==> src/rtl/transaction_pkg.sv <==
// rtl/transaction_pkg.sv - shared transaction parameters and tag type
package transaction_pkg;
    localparam int REQUESTERS  = 3;
    localparam int DATA_WIDTH  = 16;
    localparam int ADDR_WIDTH  = 16;
    localparam int OUTSTANDING = 4;

    typedef logic [$clog2(REQUESTERS)-1:0] tag_t;
endpackage

==> src/rtl/mem_req_arbiter_rr_arbiter.sv <==
// rtl/mem_req_arbiter_rr_arbiter.sv - round-robin grant, pointer advances past winner on handshake
module rr_arbiter #(
    parameter int N  = 3,
    parameter int IW = (N > 1) ? $clog2(N) : 1
) (
    input  logic          clk,
    input  logic          reset_p,
    input  logic [N-1:0]  req,
    input  logic          advance,
    output logic [N-1:0]  grant,
    output logic [IW-1:0] grant_idx
);
    logic [IW-1:0] ptr;
    logic          found;
    int            idx;

    // Search starts at ptr; the first active requester wins.
    always_comb begin
        grant     = '0;
        grant_idx = ptr;
        found     = 1'b0;
        idx       = 0;
        for (int k = 0; k < N; k++) begin
            idx = int'(ptr) + k;
            if (idx >= N) idx = idx - N;
            if (!found && req[idx]) begin
                found      = 1'b1;
                grant[idx] = 1'b1;
                grant_idx  = IW'(idx);
            end
        end
    end

    always_ff @(posedge clk or posedge reset_p) begin
        if (reset_p) begin
            ptr <= '0;
        end else if (advance) begin
            ptr <= (int'(grant_idx) == N - 1) ? '0 : grant_idx + IW'(1);
        end
    end
endmodule

==> src/rtl/mem_req_arbiter.sv <==
// rtl/mem_req_arbiter.sv - merges requester read/write channels onto one memory port
// Optional per-requester handshake counters: MEM_REQ_ARBITER_STAT_EN
module mem_req_arbiter
    import transaction_pkg::*;
#(
    parameter int REQUESTERS  = transaction_pkg::REQUESTERS,
    parameter int DATA_WIDTH  = transaction_pkg::DATA_WIDTH,
    parameter int ADDR_WIDTH  = transaction_pkg::ADDR_WIDTH,
    parameter int OUTSTANDING = transaction_pkg::OUTSTANDING
) (
    input  logic                             clk,
    input  logic                             reset_p,
    input  logic [REQUESTERS*ADDR_WIDTH-1:0] up_r_addr,
    input  logic [REQUESTERS-1:0]            up_r_avalid,
    output logic [REQUESTERS-1:0]            up_r_aready,
    output logic [REQUESTERS-1:0]            up_r_dvalid,
    output logic [DATA_WIDTH-1:0]            up_r_data,
    input  logic [REQUESTERS*ADDR_WIDTH-1:0] up_w_addr,
    input  logic [REQUESTERS*DATA_WIDTH-1:0] up_w_data,
    input  logic [REQUESTERS-1:0]            up_w_valid,
    output logic [REQUESTERS-1:0]            up_w_ready,
    output logic [ADDR_WIDTH-1:0]            dn_r_addr,
    output logic                             dn_r_avalid,
    input  logic                             dn_r_aready,
    input  logic                             dn_r_dvalid,
    input  logic [DATA_WIDTH-1:0]            dn_r_data,
    output logic [ADDR_WIDTH-1:0]            dn_w_addr,
    output logic [DATA_WIDTH-1:0]            dn_w_data,
    output logic                             dn_w_valid,
    input  logic                             dn_w_ready,
    output logic                             proto_err
`ifdef MEM_REQ_ARBITER_STAT_EN
    ,
    output logic [REQUESTERS*32-1:0]         stat_rd_cnt,
    output logic [REQUESTERS*32-1:0]         stat_wr_cnt
`endif
);
    localparam int IW = (REQUESTERS > 1) ? $clog2(REQUESTERS) : 1;
    localparam int PW = $clog2(OUTSTANDING);

    logic [REQUESTERS-1:0] rd_grant, wr_grant;
    logic [IW-1:0]         rd_idx, wr_idx;
    logic                  rd_hs, wr_hs, pop, tag_full, tag_empty;
    logic [PW-1:0]         wr_p, rd_p;
    logic [PW:0]           cnt;
    tag_t                  tag_mem [OUTSTANDING];

    assign tag_full  = (cnt == (PW+1)'(OUTSTANDING));
    assign tag_empty = (cnt == '0);

    assign dn_r_avalid = (|up_r_avalid) && !tag_full;
    assign dn_r_addr   = up_r_addr[int'(rd_idx)*ADDR_WIDTH +: ADDR_WIDTH];
    assign up_r_aready = rd_grant & {REQUESTERS{dn_r_aready && !tag_full}};
    assign rd_hs       = dn_r_avalid && dn_r_aready;

    assign dn_w_valid  = |up_w_valid;
    assign dn_w_addr   = up_w_addr[int'(wr_idx)*ADDR_WIDTH +: ADDR_WIDTH];
    assign dn_w_data   = up_w_data[int'(wr_idx)*DATA_WIDTH +: DATA_WIDTH];
    assign up_w_ready  = wr_grant & {REQUESTERS{dn_w_ready}};
    assign wr_hs       = dn_w_valid && dn_w_ready;

    assign pop = dn_r_dvalid && !tag_empty;

    rr_arbiter #(.N(REQUESTERS), .IW(IW)) u_rd_arb (
        .clk(clk), .reset_p(reset_p), .req(up_r_avalid), .advance(rd_hs),
        .grant(rd_grant), .grant_idx(rd_idx)
    );

    rr_arbiter #(.N(REQUESTERS), .IW(IW)) u_wr_arb (
        .clk(clk), .reset_p(reset_p), .req(up_w_valid), .advance(wr_hs),
        .grant(wr_grant), .grant_idx(wr_idx)
    );

    always_ff @(posedge clk) begin
        if (rd_hs) tag_mem[wr_p] <= tag_t'(rd_idx);
    end

    // Full is judged on the pre-pop count, so a same-cycle pop never frees a slot early.
    always_ff @(posedge clk or posedge reset_p) begin
        if (reset_p) begin
            wr_p        <= '0;
            rd_p        <= '0;
            cnt         <= '0;
            up_r_dvalid <= '0;
            up_r_data   <= '0;
            proto_err   <= 1'b0;
        end else begin
            if (rd_hs) wr_p <= wr_p + PW'(1);
            if (pop)   rd_p <= rd_p + PW'(1);
            case ({rd_hs, pop})
                2'b10:   cnt <= cnt + (PW+1)'(1);
                2'b01:   cnt <= cnt - (PW+1)'(1);
                default: cnt <= cnt;
            endcase
            if (pop) begin
                up_r_dvalid <= REQUESTERS'(1) << tag_mem[rd_p];
                up_r_data   <= dn_r_data;
            end else begin
                up_r_dvalid <= '0;
            end
            if (dn_r_dvalid && tag_empty) proto_err <= 1'b1;
        end
    end

`ifdef MEM_REQ_ARBITER_STAT_EN
    for (genvar i = 0; i < REQUESTERS; i++) begin : g_stat
        always_ff @(posedge clk or posedge reset_p) begin
            if (reset_p) begin
                stat_rd_cnt[i*32 +: 32] <= '0;
                stat_wr_cnt[i*32 +: 32] <= '0;
            end else begin
                if (up_r_aready[i] && stat_rd_cnt[i*32 +: 32] != '1)
                    stat_rd_cnt[i*32 +: 32] <= stat_rd_cnt[i*32 +: 32] + 32'd1;
                if (up_w_ready[i] && up_w_valid[i] && stat_wr_cnt[i*32 +: 32] != '1)
                    stat_wr_cnt[i*32 +: 32] <= stat_wr_cnt[i*32 +: 32] + 32'd1;
            end
        end
    end
`endif
endmodule

==> config.mk <==
export PLATFORM = ihp-sg13g2
export DESIGN_NAME = mem_req_arbiter
export DESIGN_NICKNAME = d
export VERILOG_FILES = /design/src/rtl/transaction_pkg.sv /design/src/rtl/mem_req_arbiter_rr_arbiter.sv /design/src/rtl/mem_req_arbiter.sv
export SDC_FILE = /design/constraint.sdc
export NUM_CORES = 1
export LEC_CHECK = 0
export BUFFER_PORTS_ARGS = -buffer_cell sg13g2_buf_2
export CAP_MARGIN = 20
export CORE_AREA = 20 20 128 131
export DETAILED_ROUTE_END_ITERATION = 12
export DIE_AREA = 0 0 148 151
export PLACE_DENSITY_LB_ADDON = 0.3
export SETUP_SLACK_MARGIN = 0.4
export SLEW_MARGIN = 30
export SYNTH_ARGS = -nofsm -noshare
export SYNTH_HDL_FRONTEND = slang
export SYNTH_SLANG_ARGS = --single-unit
==> constraint.sdc <==
create_clock -name clk -period 2.4 [get_ports clk]
set_clock_uncertainty 0.2 [all_clocks]
set_input_delay 0.24 -clock clk [delete_from_list [all_inputs] [get_ports clk]]
set_output_delay 0.24 -clock clk [all_outputs]
set_load 0.01 [all_outputs]
==> results of run 1 <==
==> flip-flops by register name (all words and copies together) (netlist names) <==
name,cells
cnt,3
wr_p,2
up_r_data,16
rd_p,2
u_rd_arb.ptr,2
up_r_dvalid,3
u_wr_arb.ptr,2
proto_err,1
tag_mem,8
==> kinds of logic after synthesis <==
kind of cell / synth area share [%]
buf+inv: 9.06
xor+xnor: 1.35
compound gates: 21.2
other cells: 0.135
mux: 9.87
flops: 35.6
simple gates: 22.8
==> metal layers <==
layer	up-vias	share of wire, %	track usage [%]
Metal1	1917	-	-
Metal3	89	42	15.6
Metal5	-	0	0
Metal4	0	3.0	0.257
Metal2	1618	55	27.9
==> layout by cell type (no fill, tap or decap), types with 15 or more instances in the layout <==
cell	n
sg13g2_nand2_1	78
sg13g2_inv_1	26
sg13g2_a22oi_1	35
sg13g2_buf_1	32
sg13g2_dfrbpq_1	37
sg13g2_o21ai_1	28
sg13g2_nand3_1	21
sg13g2_a21oi_2	15
sg13g2_mux2_1	25
sg13g2_a21oi_1	23
sg13g2_buf_2	262
==> worst max path at each step <==
stage                                      from             to  cells after the start  slack [ns]
finish              u_rd_arb.ptr[1]$_DFFE_PP0P_   dn_r_addr[5]                      8        0.46
global placement                 up_r_avalid[0]  dn_r_addr[15]                     10        0.55
floorplan                        up_r_avalid[0]  dn_r_addr[11]                      9        0.96
detailed placement               up_r_avalid[0]  dn_r_addr[11]                     11        0.47
CTS                 u_rd_arb.ptr[0]$_DFFE_PP0P_   dn_r_addr[5]                      8        0.41
global route        u_rd_arb.ptr[0]$_DFFE_PP0P_   dn_r_addr[3]                      8        0.40
==> worst max-delay path, cell delays in order, from the launching register on <==
cell             delay [ns]
sg13g2_dfrbpq_2        0.23
sg13g2_nand2b_1        0.13
sg13g2_a21o_1          0.16
sg13g2_o21ai_1         0.17
sg13g2_buf_1           0.14
sg13g2_buf_1           0.16
sg13g2_nand3_1         0.12
sg13g2_o21ai_1         0.06
sg13g2_buf_2           0.11
==> power groups by stage <==
stage,combinational (µW),sequential (µW),clock (µW)
finish,1420,1420,271
global route,1530,1450,298
CTS,1410,1420,279
detailed placement,1390,1430,0
global placement,1350,1420,0
floorplan,861,1430,0
==> what timing repair did <==
item	CTS	global route
hold endpoints to repair	0	2
pin swaps	4	0
gates cloned	0	0
setup buffers	6	0
endpoints found under the setup margin	28	26
hold buffers	0	2
gates resized for setup	3	10
==> stage by stage <==
stage	setup WS [ns]	hold slack (ns)	area (µm²)	util, %
5_1_grt	0.400	0.000974	7870	69.2
6_report	0.461	0.0145	7870	69.2
3_3_place_gp	0.553	0.0732	7630	67.1
3_5_place_dp	0.470	0.0892	7630	67.1
4_1_cts	0.406	0.00585	7820	68.7
2_1_floorplan	0.960	0.0852	5420	-
==> area by class of cell <==
cell class | count | share of cell area, %
Clock inverter | 1 | 0.0691
Multi-Input combinational cell | 285 | 37.7
Timing Repair Buffer | 297 | 33.7
Sequential cell | 39 | 24.3
Tie cell | 8 | 0.737
Inverter | 26 | 1.82
Clock buffer | 9 | 1.66
==> results_tabular.tex, run 1 <==
\begin{tabular}{lr}
\hline
Metric & Value \\
\hline
\multicolumn{2}{l}{\textbf{Outcome}} \\
\quad Outcome & complete, no violations \\
\multicolumn{2}{l}{\textbf{Logic synthesis}} \\
\quad Leading area contributor after synthesis & sg13g2\_dfrbpq\_1 \\
\quad Synthesis-stage register bit count & 39 \\
\quad Most frequent cells after synthesis & 78 x sg13g2\_nand2\_1, 39 x sg13g2\_dfrbpq\_1, 35 x sg13g2\_a22oi\_1 \\
\quad Proportion of synthesized chip area in sequential cells & 35.6\% \\
\quad Post-synth cell types & 36 \\
\quad Post-Syn Area & 5370 µm² \\
\quad Syn. warnings & 1 \\
\quad Most instantiated library cell after synthesis & sg13g2\_nand2\_1 \\
\quad Average cell area after synthesis & 14.2 µm² \\
\quad Cell types occupying the most area after synthesis & sg13g2\_dfrbpq\_1 36\%, sg13g2\_nand2\_1 11\%, sg13g2\_mux2\_1 8.4\% \\
\quad Synth top area share & 35.6\% \\
\quad Cells after synthesis & 378 \\
\quad Prevailing post-synth register cell & sg13g2\_dfrbpq\_1 \\
\multicolumn{2}{l}{\textbf{Clocking}} \\
\quad Total CTS buffers & 9 \\
\quad Buffer type at the clock tree root & sg13g2\_buf\_4 \\
\quad Number of sinks on the clock net & 39 \\
\quad Clock-pin slew on the worst setup and hold paths & 0.04 ns \\
\quad Clock tree from TritonCTS & built \\
\quad Number of buffers on the longest clock path & 2 \\
\quad Clk Latency, worst-skew pair & 0.22 ns \\
\quad Number of levels in the clock H-tree & 3 \\
\multicolumn{2}{l}{\textbf{Floorplanning}} \\
\quad Full die area & 22,300 µm² \\
\quad Ports & 247 \\
\quad Tapcells inserted & 0 \\
\quad Core Region & 11,400 µm² \\
\quad Initial Util & 47.2\% \\
\quad Placement Rows & 28 \\
\quad Vert. Die Dim & 151 µm \\
\quad Horiz. Die Dim & 148 µm \\
\multicolumn{2}{l}{\textbf{Pwr}} \\
\quad Final Total Pwr & 3110 µW \\
\quad P\_leak & 0.273 µW \\
\quad Relative contribution of combinational cells to total power & 45.6\% \\
\quad Net switching power of the design & 967 µW \\
\quad Internal portion of total power & 2140 µW \\
\quad Relative contribution of the clock network to total power & 8.7\% \\
\quad Reg power frac & 45.7\% \\
\quad Peak supply drop & 5540 µV \\
\quad Switching power share of the total & 31.1\% \\
\quad Cell Pwr Density & 395 nW/µm² \\
\multicolumn{2}{l}{\textbf{Global route}} \\
\quad All-layer global routing usage & 10.5\% \\
\quad Number of global-route vias before repair & 3,647 \\
\quad Number of antenna violations at the first check in global routing & 0 \\
\quad Global-route wire length before repair & 25,300 µm \\
\quad Overflow left after global routing & 0 \\
\quad Maximum number of pins on one net before global-route repair & 9 \\
\multicolumn{2}{l}{\textbf{Routing}} \\
\quad Metal3 wirelength from detailed routing & 7460 µm \\
\quad First-pass DRT Iterations & 4 \\
\quad Via Count & 3,624 \\
\quad Remaining DRCs & 0 \\
\quad Avg Vias per Cell & 5.45 \\
\quad Detail-routed net length per standard cell & 26.7 µm \\
\quad Total routed wirelength & 17,800 µm \\
\quad Detail Route Antenna Nets & 0 \\
\quad Iteration-0 DRC Markers & 174 \\
\quad Detailed-routing wirelength on Metal2 & 9760 µm \\
\quad Metal4 wire length & 536 µm \\
\multicolumn{2}{l}{\textbf{Final layout}} \\
\quad Number of antenna repair diodes & 0 \\
\quad Register area & 1910 µm² \\
\quad Area growth, synth to finish & 46.6\% \\
\quad Area taken by multi-input logic gates & 2970 µm² \\
\quad Post-layout net count & 837 \\
\quad Post-layout instance count excluding filler cells & 665 \\
\quad Filler cell count in the final layout & 597 \\
\quad Fraction of final layout cells with drive strength greater than 1 & 44.5\% \\
\multicolumn{2}{l}{\textbf{Setup path}} \\
\quad FF-to-FF setup slack & 0.97 ns \\
\quad Maximum fanout along the worst path & 8 \\
\quad Worst path required time & 1.96 ns \\
\quad Critical Path Sink Type & output port \\
\quad Critical path arrival & 1.50 ns \\
\quad Reg-to-Reg Start & cnt[0]\$\_DFFE\_PP0P\_ \\
\quad Type of the worst setup path & register to output port \\
\quad Startpoint type of the worst setup path & register \\
\quad Critical R2R Capture & tag\_mem[2][1]\$\_DFFE\_PP\_ \\
\quad Worst R2R Path Depth & 5 \\
\multicolumn{2}{l}{\textbf{Timing}} \\
\quad Fraction of the cycle the final worst path needs & 80.8\% \\
\quad Final hold viol count & 0 \\
\quad Final critical path time including I/O delays and setup & 1.94 ns \\
\quad Relative slew slack & 90.5\% \\
\quad Number of pins exceeding their max-slew limit in the final report & 0 \\
\quad Measured slew at the worst slew-check pin & 0.239 ns \\
\quad F\_max & 516 MHz \\
\quad Pins over their fanout limit & 0 \\
\quad Setup violators final & 0 \\
\quad RSZ-0062 raised after global routing & false \\
\quad Setup TNS after final layout & 0 ns \\
\multicolumn{2}{l}{\textbf{Min path}} \\
\quad Worst Hold Path EP & up\_r\_data[5]\$\_DFFE\_PP0P\_ \\
\quad Worst Min Path Start & dn\_r\_data[5] \\
\quad HP Class & input port to register \\
\quad Worst hold stages & 2 \\
\multicolumn{2}{l}{\textbf{Place}} \\
\quad Final weighted congestion in routability-driven placement & 0.625 \\
\quad Placed Cells & 647 \\
\quad \# port buffers & 246 \\
\quad HPWL after detailed placement & 15,500 µm \\
\multicolumn{2}{l}{\textbf{Job}} \\
\quad Number of maximum-capacitance violations & 0 \\
\hline
\end{tabular}
(Power assumes the default switching activity.)
==> inputs of run 2 (changes only) <==
--- a/config.mk
+++ b/config.mk
@@ -7,9 +7,9 @@
 export LEC_CHECK = 0
 export BUFFER_PORTS_ARGS = -buffer_cell sg13g2_buf_2
 export CAP_MARGIN = 20
-export CORE_AREA = 20 20 128 131
+export CORE_AREA = 20 20 139 142
 export DETAILED_ROUTE_END_ITERATION = 12
-export DIE_AREA = 0 0 148 151
+export DIE_AREA = 0 0 159 162
 export PLACE_DENSITY_LB_ADDON = 0.3
 export SETUP_SLACK_MARGIN = 0.4
 export SLEW_MARGIN = 30
==> constraint.sdc (replaced) <==
create_clock -name clk -period 1.6 [get_ports clk]
set_clock_uncertainty 0.2 [all_clocks]
set_input_delay 0.16 -clock clk [delete_from_list [all_inputs] [get_ports clk]]
set_output_delay 0.16 -clock clk [all_outputs]
set_load 0.01 [all_outputs]
==> results_tabular.tex, run 2 (synthesis results as in run 1) <==
\begin{tabular}{lr}
\hline
Metric & Value \\
\hline
\multicolumn{2}{l}{\textbf{Outcome}} \\
\quad Violated checks & negative setup slack \\
\quad Outcome & finished, violations left \\
\multicolumn{2}{l}{\textbf{Timing}} \\
\quad Final hold viol count & 0 (unchanged) \\
\quad Number of pins exceeding their max-slew limit in the final report & 0 (unchanged) \\
\quad RSZ-0062 raised after global routing & true \\
\quad Final critical path time including I/O delays and setup & 1.67 ns \\
\quad Relative slew slack & 90.8\% (+0.36 points) \\
\quad Measured slew at the worst slew-check pin & 0.230 ns (-0.00895 ns) \\
\quad F\_max & 597 MHz \\
\quad Pins over their fanout limit & 0 (unchanged) \\
\quad Setup violators final & 39 (+39) \\
\quad Slack of the critical path & -0.0745 ns (-0.536 ns) \\
\quad Fraction of the cycle the final worst path needs & 105\% \\
\multicolumn{2}{l}{\textbf{Place}} \\
\quad Placed Cells & 651 (+0.62\%) \\
\quad Final weighted congestion in routability-driven placement & 0.615 (-1.5\%) \\
\quad Pre-CTS WS & -0.0779 ns (-0.548 ns) \\
\quad Post-detailed-placement cell area & 7760 µm² (+1.6\%) \\
\quad HPWL after detailed placement & 15,700 µm (+1.4\%) \\
\quad \# port buffers & 246 (unchanged) \\
\multicolumn{2}{l}{\textbf{Clocking}} \\
\quad Number of sinks on the clock net & 39 (unchanged) \\
\quad Clock-pin slew on the worst setup and hold paths & 0.04 ns (about the same) \\
\quad Buffer type at the clock tree root & sg13g2\_buf\_4 \\
\quad Number of buffers on the longest clock path & 2 (unchanged) \\
\quad Clock tree from TritonCTS & built \\
\quad Clk Latency, worst-skew pair & 0.22 ns (about the same) \\
\quad Number of levels in the clock H-tree & 3 (unchanged) \\
\quad Total CTS buffers & 9 (unchanged) \\
\multicolumn{2}{l}{\textbf{Floorplanning}} \\
\quad Ports & 247 (unchanged) \\
\quad Initial Util & 38.7\% (-8.5 points) \\
\quad Full die area & 25,800 µm² (+15\%) \\
\quad Vert. Die Dim & 162 µm (+7.3\%) \\
\quad Horiz. Die Dim & 159 µm (+7.4\%) \\
\quad Core Region & 13,900 µm² (+22\%) \\
\quad Placement Rows & 31 (+11\%) \\
\quad Tapcells inserted & 0 (unchanged) \\
\multicolumn{2}{l}{\textbf{Setup path}} \\
\quad Slowest CP cell & sg13g2\_dfrbpq\_2 \\
\quad Critical Path Sink Type & output port \\
\quad Type of the worst setup path & register to output port \\
\quad Peak per-stage delay on the critical path & 0.20 ns (-0.03 ns) \\
\quad Chain of cells forming the critical path & buf\_8, nand2b\_1, a21o\_1, o21ai\_1, buf\_4, buf\_1, a22oi\_1, nand2\_1, buf\_2 \\
\quad Critical path arrival & 1.31 ns (-0.19 ns) \\
\quad Maximum fanout along the worst path & 6 (-2) \\
\quad Worst path required time & 1.24 ns (-0.72 ns) \\
\quad Crit path buf inv count & 4 (+1) \\
\quad Startpoint type of the worst setup path & register \\
\quad Delay-heaviest family, CP & buffers and inverters \\
\multicolumn{2}{l}{\textbf{Final layout}} \\
\quad Registers with the highest flip-flop counts & up\_r\_data (16), tag\_mem (8) \\
\quad Fraction of final layout cells with drive strength greater than 1 & 50.3\% (+5.8 points) \\
\quad Core occupancy in the finished layout & 66.1\% (-3.1 points) \\
\quad Commonest non-fill, non-tap cell in the layout & sg13g2\_buf\_2 \\
\quad Commonest non-fill, non-tap cells in the layout & 259 x sg13g2\_buf\_2, 54 x sg13g2\_buf\_1, 49 x sg13g2\_nand2\_1, 35 x sg13g2\_a22oi\_1, 32 x sg13g2\_dfrbpq\_1 \\
\quad Post-layout net count & 900 (+7.5\%) \\
\quad Reg with most FFs & up\_r\_data \\
\quad Number of antenna repair diodes & 0 (unchanged) \\
\quad Area growth, synth to finish & 71.0\% \\
\quad Finished layout cell area & 9180 µm² (+17\%) \\
\quad Post-layout instance count excluding filler cells & 733 (+10\%) \\
\quad Number of flip-flops under the largest register name & 16 (unchanged) \\
\multicolumn{2}{l}{\textbf{Routing}} \\
\quad Remaining DRCs & 0 (unchanged) \\
\quad Metal3 wirelength from detailed routing & 7530 µm (+0.97\%) \\
\quad Iteration-0 DRC Markers & 206 (+18\%) \\
\quad Via Count & 3,981 (+9.9\%) \\
\quad Avg Vias per Cell & 5.43 (-0.34\%) \\
\quad Uppermost signal routing layer after detailed routing & Metal4 \\
\quad Detailed-routing wirelength on Metal2 & 11,200 µm (+15\%) \\
\quad Total routed wirelength & 19,700 µm (+11\%) \\
\quad Detail Route Antenna Nets & 0 (unchanged) \\
\quad First-pass DRT Iterations & 4 (unchanged) \\
\quad Detail-routed net length per standard cell & 26.9 µm (+0.78\%) \\
\quad Metal4 wire length & 950 µm (+77\%) \\
\multicolumn{2}{l}{\textbf{Global route}} \\
\quad Number of antenna violations at the first check in global routing & 0 (unchanged) \\
\quad Number of global-route vias before repair & 3,984 (+9.2\%) \\
\quad Maximum number of pins on one net before global-route repair & 9 (unchanged) \\
\quad Overflow left after global routing & 0 (unchanged) \\
\quad Global-route wire length before repair & 28,600 µm (+13\%) \\
\quad All-layer global routing usage & 9.91\% (-0.58 points) \\
\multicolumn{2}{l}{\textbf{Pwr}} \\
\quad Peak supply drop & 12,200 µV (+120\%) \\
\quad Final Total Pwr & 5310 µW (+71\%) \\
\quad Cell Pwr Density & 578 nW/µm² (+46\%) \\
\quad P\_leak & 0.376 µW (+38\%) \\
\multicolumn{2}{l}{\textbf{Min path}} \\
\quad HP Class & input port to register \\
\multicolumn{2}{l}{\textbf{Job}} \\
\quad Number of maximum-capacitance violations & 0 (unchanged) \\
\hline
\end{tabular}
[run 2: changes by cell type in the layout (fill, tap and decap cells not counted), sizes merged]
cell and delta:
dlygate4sd3 +15, buf +53
[run 2: worst paths after layout]
check / startpoint / endpoint / slack [ns] / depth (start not counted)
max reg2reg: u_wr_arb.ptr[1]$_DFFE_PP0P_ / u_wr_arb.ptr[0]$_DFFE_PP0P_ / 0.23 / 8
min: dn_r_aready / cnt[1]$_DFFE_PP0P_ / 0.03 / 5
min in group asynchronous: reset_p / up_r_data[7]$_DFFE_PP0P_ / 0.08 / 2
min reg2reg: proto_err$_DFFE_PP0P_ / proto_err$_DFFE_PP0P_ / 0.09 / 1
max in group asynchronous: reset_p / wr_p[0]$_DFFE_PP0P_ / 0.82 / 3
max: u_wr_arb.ptr[0]$_DFFE_PP0P_ / dn_w_data[12] / -0.07 / 9
[run 2: layout make-up]
cell class              instances  area, µm²
clock inverters                 1       5.44
tie cells                       8       58.1
inverters                      26        143
fillers                       717       4710
flip-flops and latches         39       1920
multi-input cells             285       3110
clock buffers                  14        167
repair buffers                360       3780
[run 2: where the power goes]
part | switching (µW) | total (µW) | internal, µW
sequential | 196 | 2120 | 1930
combinational | 1200 | 2720 | 1530
clock | 218 | 461 | 243
total | 1610 | 5310 | 3700
[run 2: tightest hold or removal path, stage by stage]
cell and delay [ns]:
sg13g2_buf_2 0.06, sg13g2_inv_2 0.04, sg13g2_o21ai_1 0.07, sg13g2_nand3_1 0.05
sg13g2_o21ai_1 0.04
[run 2: metal layers]
layer | vias to the layer above | global-route usage [%]
Metal5 | - | 0
Metal4 | 0 | 0.232
Metal1 | 2043 | -
Metal3 | 147 | 13.9
Metal2 | 1791 | 27.3
[run 2: through the flow]
step / hold WS (ns) / TNS, ns
finish: 0.0276 / -1.34
global route: 0.0321 / -5.19
CTS: 0.0165 / -0.543
detailed placement: 0.0787 / -0.364
global placement: 0.0741 / 0
floorplan: 0.0845 / 0
[run 2: timing repair]
| action | CTS | global route |
|---|---|---|
| resized for setup | 89 | 13 |
| hold buffers | 17 | 0 |
| setup endpoints to repair | 82 | 85 |
| setup buffers | 40 | 10 |
| endpoints found under the hold margin | 17 | 0 |
| pin swaps | 88 | 27 |
==> inputs of run 3 (changes only) <==
--- a/config.mk
+++ b/config.mk
@@ -5,11 +5,12 @@
 export SDC_FILE = /design/constraint.sdc
 export NUM_CORES = 1
 export LEC_CHECK = 0
+export ABC_AREA = 1
 export BUFFER_PORTS_ARGS = -buffer_cell sg13g2_buf_2
 export CAP_MARGIN = 20
-export CORE_AREA = 20 20 139 142
+export CORE_AREA = 20 20 143 146
 export DETAILED_ROUTE_END_ITERATION = 12
-export DIE_AREA = 0 0 159 162
+export DIE_AREA = 0 0 163 166
 export PLACE_DENSITY_LB_ADDON = 0.3
 export SETUP_SLACK_MARGIN = 0.4
 export SLEW_MARGIN = 30
==> constraint.sdc (replaced) <==
create_clock -name clk -period 1.48 [get_ports clk]
set_clock_uncertainty 0.2 [all_clocks]
set_input_delay 0.148 -clock clk [delete_from_list [all_inputs] [get_ports clk]]
set_output_delay 0.148 -clock clk [all_outputs]
set_load 0.01 [all_outputs]
==> results_tabular.tex, run 3 <==
\begin{tabular}{lr}
\hline
Metric & Value \\
\hline
\multicolumn{2}{l}{\textbf{Final layout}} \\
\quad Number of antenna repair diodes & 0 (unchanged) \\
\quad Registers with the highest flip-flop counts & up\_r\_data (16), tag\_mem (8) \\
\quad Reg with most FFs & up\_r\_data \\
\quad Fraction of final layout cells with drive strength greater than 1 & 49.4\% (-0.95 points) \\
\quad Number of flip-flops under the largest register name & 16 (unchanged) \\
\quad Post-layout net count & 1,064 (+18\%) \\
\quad Area growth, synth to finish & 82.4\% \\
\quad Filler cell count in the final layout & 635 (-11\%) \\
\quad Core occupancy in the finished layout & 74.9\% (+8.8 points) \\
\quad Commonest non-fill, non-tap cells in the layout & 267 x sg13g2\_buf\_2, 183 x sg13g2\_nand3\_1, 91 x sg13g2\_buf\_1, 42 x sg13g2\_nand2\_2, 41 x sg13g2\_buf\_8 \\
\quad Commonest non-fill, non-tap cell in the layout & sg13g2\_buf\_2 \\
\multicolumn{2}{l}{\textbf{Timing}} \\
\quad Relative slew slack & 90.8\% (about the same) \\
\quad F\_max & 495 MHz \\
\quad Final hold viol count & 0 (unchanged) \\
\quad Setup violators final & 66 (+69\%) \\
\quad Number of pins exceeding their max-slew limit in the final report & 0 (unchanged) \\
\quad Pins over their fanout limit & 0 (unchanged) \\
\quad RSZ-0062 raised after global routing & true \\
\quad Fraction of the cycle the final worst path needs & 136\% \\
\quad Slack of the critical path & -0.539 ns (-0.465 ns) \\
\quad Measured slew at the worst slew-check pin & 0.231 ns (+0.00101 ns) \\
\quad Final critical path time including I/O delays and setup & 2.02 ns \\
\multicolumn{2}{l}{\textbf{Floorplanning}} \\
\quad Placement Rows & 32 (+3.2\%) \\
\quad Ports & 247 (unchanged) \\
\quad Full die area & 27,100 µm² (+5.0\%) \\
\quad Vert. Die Dim & 166 µm (+2.5\%) \\
\quad Core Region & 14,800 µm² (+6.6\%) \\
\quad Tapcells inserted & 0 (unchanged) \\
\quad Horiz. Die Dim & 163 µm (+2.5\%) \\
\quad Initial Util & 41.1\% (+2.4 points) \\
\multicolumn{2}{l}{\textbf{Global route}} \\
\quad Overflow left after global routing & 0 (unchanged) \\
\quad All-layer global routing usage & 10.6\% (+0.74 points) \\
\quad Global-route wire length before repair & 32,900 µm (+15\%) \\
\quad Number of global-route vias before repair & 4,667 (+17\%) \\
\quad Maximum number of pins on one net before global-route repair & 9 (unchanged) \\
\quad Number of antenna violations at the first check in global routing & 0 (unchanged) \\
\multicolumn{2}{l}{\textbf{Setup path}} \\
\quad Maximum fanout along the worst path & 6 (unchanged) \\
\quad Type of the worst setup path & register to output port \\
\quad Launching element of the worst setup path & u\_wr\_arb.ptr[1]\$\_DFFE\_PP0P\_ \\
\quad Critical path arrival & 1.67 ns (+0.36 ns) \\
\quad Startpoint type of the worst setup path & register \\
\quad Critical Path Sink Type & output port \\
\quad Reg-to-Reg Start & u\_rd\_arb.ptr[1]\$\_DFFE\_PP0P\_ \\
\quad Worst path required time & 1.13 ns (-0.11 ns) \\
\multicolumn{2}{l}{\textbf{Logic synthesis}} \\
\quad Synth top area share & 31.4\% (-4.2 points) \\
\quad Multiplexer share of the synthesized area & 4.77\% (-5.1 points) \\
\quad Cells after synthesis & 477 (+26\%) \\
\quad Post-synth cell types & 28 (-22\%) \\
\quad Synthesis-stage register bit count & 39 (unchanged) \\
\quad Leading area contributor after synthesis & sg13g2\_dfrbpq\_1 \\
\quad Average cell area after synthesis & 12.7 µm² (-10\%) \\
\quad Area share of and/or/nand/nor cells after synthesis & 44.9\% (+22 points) \\
\quad Cell types occupying the most area after synthesis & sg13g2\_dfrbpq\_1 31\%, sg13g2\_nand3\_1 27\%, sg13g2\_nand2\_1 6.0\% \\
\quad Xor/xnor share of the synthesized area & 1.67\% (+0.32 points) \\
\quad Compound-Gate Fraction of Synth Area & 5.94\% (-15 points) \\
\quad Largest family of logic cells by synthesized area & simple AND/OR/NAND/NOR gates \\
\quad Prevailing post-synth register cell & sg13g2\_dfrbpq\_1 \\
\quad Post-Syn Area & 6080 µm² (+13\%) \\
\quad Most frequent cells after synthesis & 183 x sg13g2\_nand3\_1, 50 x sg13g2\_nand2\_1, 39 x sg13g2\_dfrbpq\_1 \\
\quad Most instantiated library cell after synthesis & sg13g2\_nand3\_1 \\
\quad Proportion of synthesized chip area in sequential cells & 31.4\% (-4.2 points) \\
\quad Syn. warnings & 1 (unchanged) \\
\multicolumn{2}{l}{\textbf{Outcome}} \\
\quad Outcome & finished, violations left \\
\quad Violated checks & negative setup slack \\
\multicolumn{2}{l}{\textbf{Routing}} \\
\quad Metal3 wirelength from detailed routing & 8560 µm (+14\%) \\
\quad Detail Route Antenna Nets & 0 (unchanged) \\
\quad Via Count & 4,881 (+23\%) \\
\quad Detailed-routing wirelength on Metal2 & 13,400 µm (+19\%) \\
\quad Metal4 wire length & 1130 µm (+19\%) \\
\quad Iteration-0 DRC Markers & 326 (+58\%) \\
\quad Avg Vias per Cell & 5.44 (+0.19\%) \\
\quad Detail-routed net length per standard cell & 25.7 µm (-4.5\%) \\
\quad Total routed wirelength & 23,100 µm (+17\%) \\
\quad First-pass DRT Iterations & 4 (unchanged) \\
\quad Remaining DRCs & 0 (unchanged) \\
\multicolumn{2}{l}{\textbf{Clocking}} \\
\quad Number of buffers on the longest clock path & 2 (unchanged) \\
\quad Number of sinks on the clock net & 39 (unchanged) \\
\quad Clock-pin slew on the worst setup and hold paths & 0.04 ns (about the same) \\
\quad Buffer type at the clock tree root & sg13g2\_buf\_4 \\
\quad Clk Latency, worst-skew pair & 0.22 ns (about the same) \\
\quad Total CTS buffers & 9 (unchanged) \\
\quad Number of levels in the clock H-tree & 3 (unchanged) \\
\quad Clock tree from TritonCTS & built \\
\multicolumn{2}{l}{\textbf{Min path}} \\
\quad HP Class & input port to register \\
\quad Worst Min Path Start & dn\_w\_ready \\
\multicolumn{2}{l}{\textbf{Place}} \\
\quad Final weighted congestion in routability-driven placement & 0.620 (+0.72\%) \\
\quad \# port buffers & 246 (unchanged) \\
\quad HPWL after detailed placement & 18,000 µm (+14\%) \\
\multicolumn{2}{l}{\textbf{Job}} \\
\quad Number of maximum-capacitance violations & 0 (unchanged) \\
\hline
\end{tabular}
==> run 3: cell count changes in the layout (fill, tap and decap cells not counted), moves of 12 or more <==
cell            previous run  this run
sg13g2_nand3_1            21       183
sg13g2_buf_1              54        91
sg13g2_a22oi_1            35         2
sg13g2_nor2_2              3        24
sg13g2_nand2_1            49        30
sg13g2_buf_8              25        41
sg13g2_o21ai_1            28        14
sg13g2_a21oi_1            20         8
sg13g2_buf_16              2        14
sg13g2_nand2_2            30        42
==> run 3: final timing paths <==
| check | endpoint | slack, ns | cells past startpoint |
|---|---|---|---|
| setup / recovery | dn_w_data[6] | -0.54 | 13 |
| hold reg to reg | proto_err$_DFFE_PP0P_ | 0.09 | 1 |
| setup reg to reg | u_rd_arb.ptr[1]$_DFFE_PP0P_ | -0.49 | 19 |
| min in group asynchronous | u_wr_arb.ptr[0]$_DFFE_PP0P_ | 0.32 | 3 |
| hold / removal | u_wr_arb.ptr[0]$_DFFE_PP0P_ | 0.07 | 4 |
| max in group asynchronous | up_r_data[11]$_DFFE_PP0P_ | 0.47 | 4 |
==> run 3: cell type report <==
cell class / instances / area [µm²] / area share (%)
Clock inverter: 1 / 5.44 / 0.0491
Sequential cell: 39 / 1920 / 17.3
Multi-Input combinational cell: 368 / 3690 / 33.2
Tie cell: 8 / 58.1 / 0.523
Inverter: 36 / 236 / 2.13
Clock buffer: 14 / 167 / 1.50
Timing Repair Buffer: 431 / 5020 / 45.2
==> run 3: cells by family (layout without fill, tap and decap cells) <==
logic type | count (synthesis) | count (layout)
compound gates | 37 | 37
xor+xnor | 7 | 7
buf+inv | 69 | 482
flops | 39 | 39
mux | 16 | 16
other cells | 1 | 8
simple gates | 308 | 308
==> run 3: through the flow <==
stage	instances	setup TNS, ns	instance area [µm²]	setup slack (ns)	hold WS [ns]
final	897	-28.23	11100	-0.539	0.0739
after floorplan	484	-3.66	6250	-0.0905	0.0548
after CTS	880	-27.02	10500	-0.521	0.0315
after detailed placement	812	-15.26	9130	-0.380	0.0773
after global placement	811	-10.34	9120	-0.227	0.0726
after global routing	897	-35.40	11100	-0.644	0.0666
==> run 3: repair_timing <==
item                                    CTS  global route
hold buffers                             18             0
setup buffers                            35            17
endpoints found under the setup margin   91            93
pin swaps                                50            56
hold endpoints to repair                 18             0
resized for setup                        80            65
==> run 3: layer usage <==
layer / GRT usage (%) / share of wire (%) / vias up
Metal4: 0.379 / 4.9 / 0
Metal1: - / - / 2492
Metal5: 0 / 0 / -
Metal2: 29.5 / 58 / 2204
Metal3: 14.4 / 37 / 185
==> run 3: critical path, cell delays in order (launching register included) <==
cell             delay, ns
sg13g2_dfrbpq_2       0.22
sg13g2_xnor2_1        0.16
sg13g2_nand2_1        0.09
sg13g2_nand2_1        0.05
sg13g2_nand2_2        0.08
sg13g2_nor2_2         0.10
sg13g2_inv_2          0.05
sg13g2_nor2_2         0.05
sg13g2_nand2b_2       0.14
sg13g2_buf_8          0.12
sg13g2_buf_8          0.08
sg13g2_nand3_1        0.10
sg13g2_nand3_1        0.10
sg13g2_buf_2          0.11
Power of run 3 is not shown: default switching activity piles up to over one toggle a cycle in this logic, so the estimate is an artifact.
